### config.mk
export PLATFORM = ihp-sg13g2
export DESIGN_NAME = uart_rx
export DESIGN_NICKNAME = d
export VERILOG_FILES = /design/src/rtl/uart_rx_pkg.sv /design/src/rtl/uart_rx_sync2.sv /design/src/rtl/uart_rx.sv
export SDC_FILE = /design/constraint.sdc
export NUM_CORES = 1
export LEC_CHECK = 0
export CAP_MARGIN = 20
export CORE_MARGIN = 35
export CORE_UTILIZATION = 36
export CTS_CLUSTER_DIAMETER = 50
export DETAILED_ROUTE_END_ITERATION = 16
export DONT_BUFFER_PORTS = 1
export GPL_ROUTABILITY_DRIVEN = 0
export PLACE_DENSITY = 0.48
export SLEW_MARGIN = 30
export SYNTH_ARGS = -nofsm -noshare
export SYNTH_HDL_FRONTEND = slang
export SYNTH_SLANG_ARGS = --single-unit
### constraint.sdc
create_clock -name clk -period 3 [get_ports clk]
set_clock_uncertainty 0.2 [all_clocks]
set_input_delay 0.6 -clock clk [delete_from_list [all_inputs] [get_ports clk]]
set_output_delay 0.6 -clock clk [all_outputs]
set_load 0.03 [all_outputs]
### src/rtl/uart_rx_pkg.sv
// Shared definitions for the UART receiver: FSM state encoding, frame
// constants and the bit-period arithmetic derived from clock and baud rate.
package uart_rx_pkg;

    typedef enum logic [1:0] {
        ST_IDLE  = 2'd0,
        ST_START = 2'd1,
        ST_DATA  = 2'd2,
        ST_STOP  = 2'd3
    } state_t;

    localparam int DATA_BITS = 8;
    localparam int STOP_BITS = 1;

    // Clocks per bit, rounded to the nearest integer.
    function automatic int calc_div(input int clk_hz, input int baud);
        return (clk_hz + baud / 2) / baud;
    endfunction

    // Clocks from the start-bit edge to the middle of the start bit.
    function automatic int calc_half(input int div);
        return div / 2;
    endfunction

endpackage

### src/rtl/uart_rx_sync2.sv
// Two-flop synchronizer for a single asynchronous input; the reset value is
// a parameter so idle-high and idle-low lines can both use it.
module sync2 #(
    parameter logic RESET_VAL = 1'b1
) (
    input  logic clk,
    input  logic rst_n,
    input  logic d,
    output logic q
);

    logic meta;

    // Capture the async input, then re-register it to settle metastability.
    always_ff @(posedge clk or negedge rst_n) begin
        if (!rst_n) begin
            meta <= RESET_VAL;
            q    <= RESET_VAL;
        end else begin
            meta <= d;
            q    <= meta;
        end
    end

endmodule

### src/rtl/uart_rx.sv
// 8N1 UART receiver with mid-bit sampling, a valid/ready output register,
// a one-cycle frame-error pulse and a sticky overrun flag.
module uart_rx
    import uart_rx_pkg::*;
#(
    parameter int CLK_HZ = 12000000,
    parameter int BAUD   = 115200
) (
    input  logic       clk,
    input  logic       rst_n,
    input  logic       rx,
    output logic [7:0] data,
    output logic       valid,
    input  logic       ready,
    output logic       frame_err,
    output logic       overrun,
    output logic       busy
);

    localparam int DIV   = calc_div(CLK_HZ, BAUD);
    localparam int HALF  = calc_half(DIV);
    localparam int CNT_W = (DIV > 1) ? $clog2(DIV) : 1;
    localparam int IDX_W = $clog2(DATA_BITS);

    localparam logic [CNT_W-1:0] DIV_M1   = CNT_W'(DIV - 1);
    localparam logic [CNT_W-1:0] HALF_M1  = CNT_W'(HALF - 1);
    localparam logic [IDX_W-1:0] LAST_BIT = IDX_W'(DATA_BITS - 1);

    state_t                 state;
    logic [CNT_W-1:0]       cnt;
    logic [IDX_W-1:0]       bit_idx;
    logic [DATA_BITS-1:0]   shift;
    logic                   rx_s;
    logic                   rx_prev;
    logic                   armed;
    logic                   stop_seen;
    logic                   stop_ok;

    sync2 #(.RESET_VAL(1'b1)) u_sync (
        .clk   (clk),
        .rst_n (rst_n),
        .d     (rx),
        .q     (rx_s)
    );

    assign busy = (state != ST_IDLE);

    // Frame decoder FSM plus output register, handshake and error flags.
    // armed stays low for the first edge after reset release so that edge
    // performs no decoding. The stop-bit outcome is latched at the sample
    // edge and acted on one edge later, which is when the FSM leaves STOP.
    always_ff @(posedge clk or negedge rst_n) begin
        if (!rst_n) begin
            state     <= ST_IDLE;
            cnt       <= '0;
            bit_idx   <= '0;
            shift     <= '0;
            rx_prev   <= 1'b1;
            armed     <= 1'b0;
            stop_seen <= 1'b0;
            stop_ok   <= 1'b0;
            data      <= '0;
            valid     <= 1'b0;
            frame_err <= 1'b0;
            overrun   <= 1'b0;
        end else begin
            frame_err <= 1'b0;
            rx_prev   <= rx_s;
            armed     <= 1'b1;
            if (valid && ready) begin
                valid <= 1'b0;
            end
            if (armed) begin
                case (state)
                    ST_IDLE: begin
                        // Only a genuine high-to-low transition starts a frame.
                        if (rx_prev && !rx_s) begin
                            cnt   <= HALF_M1;
                            state <= ST_START;
                        end
                    end
                    ST_START: begin
                        if (cnt == '0) begin
                            if (!rx_s) begin
                                cnt     <= DIV_M1;
                                bit_idx <= '0;
                                state   <= ST_DATA;
                            end else begin
                                state <= ST_IDLE;
                            end
                        end else begin
                            cnt <= cnt - 1'b1;
                        end
                    end
                    ST_DATA: begin
                        if (cnt == '0) begin
                            shift <= {rx_s, shift[DATA_BITS-1:1]};
                            cnt   <= DIV_M1;
                            if (bit_idx == LAST_BIT) begin
                                state <= ST_STOP;
                            end else begin
                                bit_idx <= bit_idx + 1'b1;
                            end
                        end else begin
                            cnt <= cnt - 1'b1;
                        end
                    end
                    ST_STOP: begin
                        if (stop_seen) begin
                            stop_seen <= 1'b0;
                            state     <= ST_IDLE;
                            if (stop_ok) begin
                                data  <= shift;
                                valid <= 1'b1;
                                if (valid && !ready) begin
                                    overrun <= 1'b1;
                                end
                            end else begin
                                frame_err <= 1'b1;
                            end
                        end else if (cnt == '0) begin
                            stop_seen <= 1'b1;
                            stop_ok   <= rx_s;
                        end else begin
                            cnt <= cnt - 1'b1;
                        end
                    end
                    default: state <= ST_IDLE;
                endcase
            end
        end
    end

endmodule

==> results of run 1 <==
[flip-flops by register name, indices dropped and copies added, names as in the netlist, 2 cells and up]
register,cells
cnt,7
bit_idx,3
data,8
state,2
shift,8
[cells by family (layout without fill, tap and decap cells)]
logic type | Yosys count | in the layout | synth area share [%]
muxes | 15 | 15 | 9.15
other | 1 | 1 | 0.244
DFF | 37 | 37 | 61.0
buffers and inverters | 17 | 30 | 4.52
and+or+nand+nor | 47 | 47 | 14.6
AOI/OAI and AO/OA | 33 | 33 | 10.5
[area by class of cell]
cell class / count / area, µm² / share of cell area, %
clock buffer: 9 / 131 / 4.21
clock inverter: 3 / 16.3 / 0.526
inverter: 13 / 70.8 / 2.28
multi-input combinational: 95 / 1020 / 32.9
sequential: 37 / 1810 / 58.4
tie: 1 / 7.26 / 0.234
timing repair buffer: 5 / 45.4 / 1.46
[power by group through the flow]
stage,Clock (mW),Sequential (mW),Combinational (mW)
detailed placement,0,0.795,0.166
floorplan,0,0.784,0.157
CTS,0.231,0.787,0.168
global route,0.251,0.794,0.188
global placement,0,0.795,0.163
finish,0.222,0.788,0.167
[worst paths after layout]
check	to	cells after the start	slack (ps)	startpoint
max in group asynchronous	frame_err	0	2300	rst_n
worst max-delay path	busy	2	1330	state[0]
min in group asynchronous	u_sync.meta	0	280	rst_n
worst min-delay path	frame_err	1	80	stop_ok
worst min register to register	frame_err	1	80	stop_ok
worst max register to register	cnt[5]	6	1410	state[0]
[layout by cell type (no fill, tap or decap)]
master,Yosys,layout
dfrbpq_1,37,37
o21ai_1,21,21
inv_1,13,16
mux2_1,15,15
buf_4,0,9
nand2_1,8,8
nor2_1,8,8
a21oi_1,7,7
nand3_1,5,5
nor3_1,4,4
nand2b_1,4,4
buf_1,1,4
nor2b_1,3,3
and2_1,3,3
a22oi_1,3,3
nand4_1,3,3
a21o_1,2,2
nand3b_1,2,2
or2_1,2,2
nor2_2,1,1
nor4_2,1,1
nor3_2,1,1
and2_2,1,1
nor4_1,1,1
tiehi,1,1
dlygate4sd3_1,0,1
[worst max-delay path: stages, from the launching register on]
cell and delay, ps:
dfrbpq_1 250, nor2_2 190, inv_1 220
[stage by stage]
| stage | cells | worst slack (ps) | total power [mW] |
|---|---|---|---|
| 6_report | 163 | 1330 | 1.18 |
| 5_1_grt | 163 | 1230 | 1.23 |
| 4_1_cts | 163 | 1300 | 1.19 |
| 3_5_place_dp | 150 | 1450 | 0.961 |
| 3_3_place_gp | 150 | 1450 | 0.958 |
| 2_1_floorplan | 150 | 1680 | 0.940 |
[cell usage after synthesis, drive strengths merged]
cell / instances / area, µm²
a21o: 2 / 25.4
a21oi: 7 / 63.5
a22oi: 3 / 32.5
and2: 4 / 38.1
buf: 4 / 63.5
dfrbpq: 37 / 1810
inv: 13 / 70.8
mux2: 15 / 272
nand2: 8 / 58.1
nand2b: 4 / 36.3
nand3: 5 / 45.4
nand3b: 2 / 25.4
nand4: 3 / 32.7
nor2: 9 / 68.9
nor2b: 3 / 27.2
nor3: 5 / 52.6
nor4: 2 / 32.7
o21ai: 21 / 191
or2: 2 / 18.1
tiehi: 1 / 7.26
[timing repair]
action | in CTS | in global routing
endpoints found under the hold margin | 1 | 0
endpoints found under the setup margin | 0 | 0
hold buffers | 1 | 0
[routing by layer]
layer | GRT usage (%) | wire, µm
Metal5 | 0 | 0
Metal2 | 5.86 | 2350
Metal4 | 0.0339 | 62
Metal3 | 4.05 | 1960
==> metrics.md, run 1 <==
| Metric | Value |
|---|---|
| Cell Area, Placed | `0.00294 mm²` |
| Die height | `161 µm` |
| Sequential power share | `66.9%` |
| Syn Std Cell Area | `0.00297 mm²` |
| Core area | `0.00789 mm²` |
| CP Max Fanout | `8` |
| Largest net degree at the start of global routing | `38` |
| Post-synthesis sequential area ratio | `61.0%` |
| TritonCTS clock tree | `done` |
| Arrival @ worst endpoint | `870 ps` |
| Fillers | `476` |
| Internal power | `0.922 mW` |
| Vias | `1,023` |
| Clock Sinks | `37` |
| Final Max Tran Viols | `0` |
| Fmax | `0.597 GHz` |
| Port Buffer Count | `0` |
| Nets | `166` |
| Vias in the first global route | `1,099` |
| Max-fanout violation count | `0` |
| Row cnt | `23` |
| Worst Path Required | `2200 ps` |
| Pleak | `314 nW` |
| Worst skew pair latency | `220 ps` |
| Max VDD drop | `3.07 mV` |
| DRC viols | `0` |
| Period minus WS final | `1670 ps` |
| Final number of setup-violating endpoints | `0` |
| Die X | `161 µm` |
| Worst min path class | `flop to flop` |
| H-tree depth | `3` |
| Slew of the pin with the lowest slew margin | `372 ps` |
| Global-route wire length before repair | `6.83 mm` |
| Critical Path Source Type | `flop` |
| WHS | `79.3 ps` |
| Routed WL | `4.37 mm` |
| Final Hold Vio Count | `0` |
| Mean Syn Cell Area | `19.8 µm²` |
| Final Cycle Share | `55.8%` |
| Design Area, Final | `0.00310 mm²` |
| CP Capture Type | `output pin` |
| Initial antenna violation count | `0` |
| Clock slew at reported path FFs | `40 ps` |
| Yosys reg bits | `37` |
| RSZ-0062 raised after global routing | `no` |
| Initial DRC Count | `50` |
| CP Class | `flop to output pin` |
| Die ar. | `0.0259 mm²` |
| Max Buffers Root-to-Sink | `2` |
| Share of layout cells above drive strength 1 | `7.98%` |
| Initial Util | `37.7%` |
| Antenna cell count | `0` |
| Max-Cap Viols | `0` |
| Layout Utilization | `39.3%` |
| Slew Limit Headroom | `85.1%` |
| NetSw | `0.256 mW` |
| Library cells used by synthesis | `26` |
| Routed vias/inst | `6.28` |
| Clock power frac | `18.9%` |
| Status | `completed` |
| # IOs | `16` |
| Num CTS Buffers | `9` |
| Switching share of power | `21.7%` |
| Gr usage total | `2.44%` |
| DRT Pass-1 Iters | `4` |
| YS warnings | `1` |
| Power Density | `380 mW/mm²` |
| Root cell of the clock tree | `buf_4` |
| Setup TNS Final | `0 ps` |
| Synthesized instance count | `150` |
| Gate power share | `14.2%` |
| Detail Placement HPWL | `3.13 mm` |
| Drt wl/cell | `26.8 µm` |
| P&R area growth vs syn | `4.33%` |
| Post-CTS Setup Bufs | `0` |
| Total grt overflow | `0` |
| Post-DRT Antenna Nets | `0` |
| Post-CTS Resized | `0` |
| # Taps | `0` |
| Mapped Nets | `154` |
Power figures use the tool's default switching activity.
==> run 2, diff against run 1 <==
ABC_AREA = 1   (was unset)
PLACE_DENSITY = 0.5   (was 0.48)
clock period = 1.45 ns   (was 3 ns; I/O delays follow)
==> metrics.md, run 2 <==
| Metric | Value |
|---|---|
| Initial Util | `38.2%` |
| Fin cells | `208` |
| Initial antenna violation count | `0` |
| Top cells by count, synth | `39 x nand2_1, 37 x dfrbpq_1, 27 x o21ai_1` |
| Pleak | `301 nW` |
| Total power | `2.59 mW` |
| Post-DRT Antenna Nets | `0` |
| Final Hold Vio Count | `0` |
| Max Buffers Root-to-Sink | `2` |
| Yosys reg bits | `37` |
| Largest cells by area after synthesis | `dfrbpq_1 60%, nand2_1 9.3%, o21ai_1 8.1%` |
| Die X | `162 µm` |
| Clock Sinks | `37` |
| WHS | `23.9 ps` |
| Most common cell after layout, fill and taps aside | `nand2_1` |
| Mapped Nets | `186` |
| # IOs | `16` |
| Gr usage total | `2.49%` |
| Layout Utilization | `41.9%` |
| Slew of the pin with the lowest slew margin | `209 ps` |
| RSZ-0062 raised after global routing | `yes` |
| Failing checks | `max-fanout violations` |
| Num CTS Buffers | `9` |
| Share of layout cells above drive strength 1 | `11.1%` |
| Routed WL | `4.64 mm` |
| Worst path max stage delay | `200 ps` |
| DRC viols | `0` |
| Row cnt | `23` |
| Cell taking the most area after synthesis | `dfrbpq_1` |
| H-tree depth | `3` |
| Pre-CTS setup slack | `42.9 ps` |
| Max-fanout violation count | `1` |
| Critical path's slowest cell | `dfrbpq_2` |
| Vias in the first global route | `1,190` |
| Drt wl/cell | `22.3 µm` |
| Total grt overflow | `0` |
| Mean Syn Cell Area | `16.7 µm²` |
| Port Buffer Count | `0` |
| Library cells used by synthesis | `22` |
| Buf+Inv Stages, Crit Path | `1` |
| Detail Placement HPWL | `3.26 mm` |
| Design Area, Final | `0.00334 mm²` |
| Setup TNS Final | `0 ps` |
| Final Max Tran Viols | `0` |
| Worst min path class | `primary input to flop` |
| Root cell of the clock tree | `buf_4` |
| Largest net degree at the start of global routing | `38` |
| Core area | `0.00797 mm²` |
| Worst setup margin | `66.5 ps` |
| CP Capture Type | `flop` |
| Delay-heaviest family, CP | `simple AND/OR/NAND/NOR gates` |
| YS warnings | `1` |
| Clock slew at reported path FFs | `40 ps` |
| # Taps | `0` |
| Global-route wire length before repair | `7.19 mm` |
| Die height | `162 µm` |
| Worst skew pair latency | `230 ps` |
| Worst Path Required | `1340 ps` |
| CP Max Fanout | `8` |
| Final Cycle Share | `95.4%` |
| Commonest cells after routing, fill and taps aside | `38 x nand2_1, 35 x dfrbpq_1, 27 x o21ai_1` |
| DRT Pass-1 Iters | `3` |
| Synthesized instance count | `182` |
| Antenna cell count | `0` |
| Status | `finished with violations` |
| Largest regs | `data (8), shift (8), cnt (7)` |
| Period minus WS final | `1380 ps` |
| TritonCTS clock tree | `done` |
| Max-Cap Viols | `0` |
| Die ar. | `0.0262 mm²` |
| Top-count cell post-synth | `nand2_1` |
| Critical Path Source Type | `flop` |
| Top cell by count, worst path | `nor2_2` |
| Yosys top cell area share | `59.6%` |
| Max VDD drop | `4.32 mV` |
| Final number of setup-violating endpoints | `0` |
| Routed vias/inst | `5.72` |
| Power Density | `776 mW/mm²` |
| Slew Limit Headroom | `91.7%` |
| Placed insts | `188` |
| Arrival @ worst endpoint | `1270 ps` |
| P&R area growth vs syn | `9.66%` |
| Syn Std Cell Area | `0.00304 mm²` |
| Cells along the critical path | `nor2_2 -> nand3_1 -> nor2_2 -> nand2_2 -> nor2_2 -> nand3_1 -> buf_2 -> o21ai_1` |
| Vias | `1,190` |
| Nets | `211` |
| Cell Area, Placed | `0.00306 mm²` |
| Main flop type after synthesis | `dfrbpq_1` |
| Fmax | `0.723 GHz` |
| Post-synthesis sequential area ratio | `59.6%` |
| Initial DRC Count | `51` |
| CP Class | `flop to flop` |
## run 2: tightest hold or removal path: stages
cell	delay (ps)
inv_1	30
nand3_1	50
nand2b_1	50
## run 2: kinds of logic (layout without fill, tap and decap cells)
family                 Yosys count  in the layout  share of synthesized area (%)
XOR/XNOR                         4              4                           1.91
multiplexers                     1              1                          0.596
other                            1              1                          0.239
flip-flops                      37             37                           59.6
AND/OR/NAND/NOR                 77             77                           20.7
buffers and inverters           28             54                           6.62
AO/OA/AOI/OAI                   34             34                           10.4
## run 2: worst paths after layout
kind	start	to	slack, ps	cells past startpoint
setup / recovery	cnt[1]	shift[4]	70	8
hold / removal	ready	overrun	20	3
setup reg to reg	cnt[1]	shift[4]	70	8
hold reg to reg	cnt[3]	cnt[3]	90	2
max in group asynchronous	rst_n	valid	950	1
min in group asynchronous	rst_n	data[6]	70	1
## run 2: timing repair
item	CTS	global route
endpoints found under the setup margin	0	18
endpoints found under the hold margin	39	37
setup buffers	0	5
hold buffers	2	1
resized for setup	0	6
## run 2: per-layer routing
metal,GRT usage (%),routed length (µm)
Metal3,4.40,2150
Metal4,0,4
Metal2,5.68,2490
Metal5,0,0
## run 2: power by group
group | switching (mW) | total [mW] | internal [mW]
Sequential | 0.0775 | 1.64 | 1.56
Clock | 0.233 | 0.466 | 0.233
Combinational | 0.277 | 0.485 | 0.208
Total | 0.588 | 2.59 | 2.00
## run 2: layout make-up
class / count / area [µm²]
Timing Repair Buffer: 19 / 214
Clock inverter: 3 / 16.3
Clock buffer: 9 / 131
Sequential cell: 37 / 1820
Tie cell: 1 / 7.26
Fill cell: 501 / 4630
Multi-Input combinational cell: 116 / 1030
Inverter: 23 / 127
==> run 3, diff against run 2 <==
--- a/config.mk
+++ b/config.mk
@@ -14,4 +14,5 @@
 export DONT_BUFFER_PORTS = 1
 export GPL_ROUTABILITY_DRIVEN = 0
+export GPL_TIMING_DRIVEN = 0
 export PLACE_DENSITY = 0.5
 export SLEW_MARGIN = 30
--- a/constraint.sdc
+++ b/constraint.sdc
@@ -3,3 +3,3 @@
 set_input_delay 0.29 -clock clk [delete_from_list [all_inputs] [get_ports clk]]
 set_output_delay 0.29 -clock clk [all_outputs]
-set_load 0.03 [all_outputs]
+set_load 0.1 [all_outputs]
==> metrics.md, run 3 (same netlist as run 2, synthesis figures left out) <==
| Metric | Value |
|---|---|
| Status | `completed` |
| Layout Utilization | `44.3%` |
| Storage cell area | `0.00182 mm²` |
| Most common cell after layout, fill and taps aside | `nand2_1` |
| Initial DRC Count | `48` |
| Top cell by count, worst path | `nor2_2` |
| Wire length on Metal2 | `2.69 mm` |
| Multi-input gate area | `0.00104 mm²` |
| Arrival @ worst endpoint | `1310 ps` |
| Final Max Tran Viols | `0` |
| Worst path max stage delay | `200 ps` |
| Flop2flop setup slack | `30 ps` |
| Post-DRT Antenna Nets | `0` |
| Die height | `162 µm` |
| Final number of setup-violating endpoints | `0` |
| Routed vias/inst | `5.68` |
| P&R area growth vs syn | `16.0%` |
| Final Cycle Share | `98.0%` |
| TritonCTS clock tree | `done` |
| Nets | `225` |
| Max VDD drop | `16.0 mV` |
| Row cnt | `23` |
| Vias | `1,261` |
| Max layer used | `Metal4` |
| Port Buffer Count | `0` |
| RSZ-0062 raised after global routing | `yes` |
| Slew Limit Headroom | `81.6%` |
| Share of layout cells above drive strength 1 | `14.4%` |
| Fmax | `0.704 GHz` |
| Worst setup margin | `29.2 ps` |
| Total grt overflow | `0` |
| Antenna cell count | `0` |
| Die ar. | `0.0262 mm²` |
| Max-Cap Viols | `0` |
| Root cell of the clock tree | `buf_4` |
| Worst skew pair latency | `220 ps` |
| Vias in the first global route | `1,235` |
| Worst Path Required | `1340 ps` |
| Largest regs | `data (8), shift (8), cnt (7)` |
| Worst min path class | `primary input to flop` |
| # Taps | `0` |
| Gr usage total | `2.61%` |
| Final Hold Vio Count | `0` |
| CP Class | `flop to flop` |
| Period minus WS final | `1420 ps` |
| Metal3 wire length | `2.32 mm` |
| Critical Path Source Type | `flop` |
| Largest net degree at the start of global routing | `19` |
| Max Buffers Root-to-Sink | `2` |
| DRC viols | `0` |
| Initial Util | `38.2%` |
| CP Capture Type | `flop` |
| Pre-CTS setup slack | `-241 ps` |
| Core area | `0.00797 mm²` |
| Critical path's slowest cell | `dfrbpq_2` |
| DRT Pass-1 Iters | `4` |
| Initial antenna violation count | `0` |
| Detail Placement HPWL | `3.41 mm` |
| Total power | `2.69 mW` |
| Power Density | `762 mW/mm²` |
| H-tree depth | `3` |
| Global-route wire length before repair | `7.57 mm` |
| WHS | `33.9 ps` |
| CP Max Fanout | `3` |
| Die X | `162 µm` |
| Max-fanout violation count | `0` |
| # IOs | `16` |
| Cells along the critical path | `nor2_2 -> nand3_1 -> buf_4 -> nor2_2 -> nand2_2 -> nor2_2 -> nand3_1 -> buf_4 -> buf_8 -> buf_1 -> o21ai_1` |
| Num CTS Buffers | `9` |
| Pleak | `290 nW` |
| Slew of the pin with the lowest slew margin | `462 ps` |
| Commonest cells after routing, fill and taps aside | `38 x nand2_1, 34 x dfrbpq_1, 27 x o21ai_1` |
| Clock slew at reported path FFs | `40 ps` |
| Drt wl/cell | `22.9 µm` |
| Fillers | `504` |
| Routed WL | `5.09 mm` |
| Clock Sinks | `37` |
| Metal4 Wirelength | `73 µm` |
-- run 3: cell count changes in the layout (fill, tap and decap cells not counted), sizes merged --
cell / previous run / this run
buf: 26 / 37
dlygate4sd3: 2 / 5
-- run 3: final timing paths --
kind | from | endpoint | depth (start not counted)
setup / recovery | cnt[0] | shift[1] | 11
hold / removal | ready | overrun | 3
setup reg to reg | cnt[0] | shift[1] | 11
hold reg to reg | u_sync.q | rx_prev | 0
max in group asynchronous | rst_n | shift[6] | 3
min in group asynchronous | rst_n | u_sync.meta | 2
-- run 3: critical path: cells and delay by family, from the launching register on --
kind,cells,cell delay (ps)
simple gates,6,450
buf+inv,4,360
flops,1,200
compound gates,1,90
-- run 3: area by class of cell --
class | instances | share of cell area [%]
Clock inverter | 3 | 0.462
Multi-Input combinational cell | 116 | 29.3
Buffer | 5 | 2.21
Clock buffer | 9 | 3.70
Tie cell | 1 | 0.206
Inverter | 23 | 3.75
Timing Repair Buffer | 28 | 8.84
Sequential cell | 37 | 51.5
-- run 3: what timing repair did --
item | in CTS | in global routing
endpoints found under the setup margin | 24 | 21
setup buffers | 5 | 10
gates resized for setup | 9 | 10
pin swaps | 3 | 8
endpoints found under the hold margin | 9 | 0
hold buffers | 5 | 0
-- run 3: where the power goes --
| group | total, mW | switching (mW) | internal [mW] |
|---|---|---|---|
| Clock | 0.462 | 0.228 | 0.233 |
| Sequential | 1.65 | 0.0812 | 1.56 |
| Combinational | 0.584 | 0.341 | 0.243 |
| Total | 2.69 | 0.650 | 2.04 |
-- run 3: per-layer routing --
metal | up-vias | global-route usage [%]
Metal5 | - | 0
Metal4 | 0 | 0
Metal3 | 11 | 4.35
Metal2 | 560 | 6.27
Metal1 | 690 | -
-- run 3: metrics by stage --
| step | instance area, µm² | TNS (ps) | instances |
|---|---|---|---|
| floorplan | 3040 | 0 | 182 |
| global placement | 3040 | -120 | 182 |
| detailed placement | 3060 | -2750 | 185 |
| CTS | 3360 | 0 | 207 |
| global route | 3530 | -207 | 222 |
| finish | 3530 | 0 | 222 |
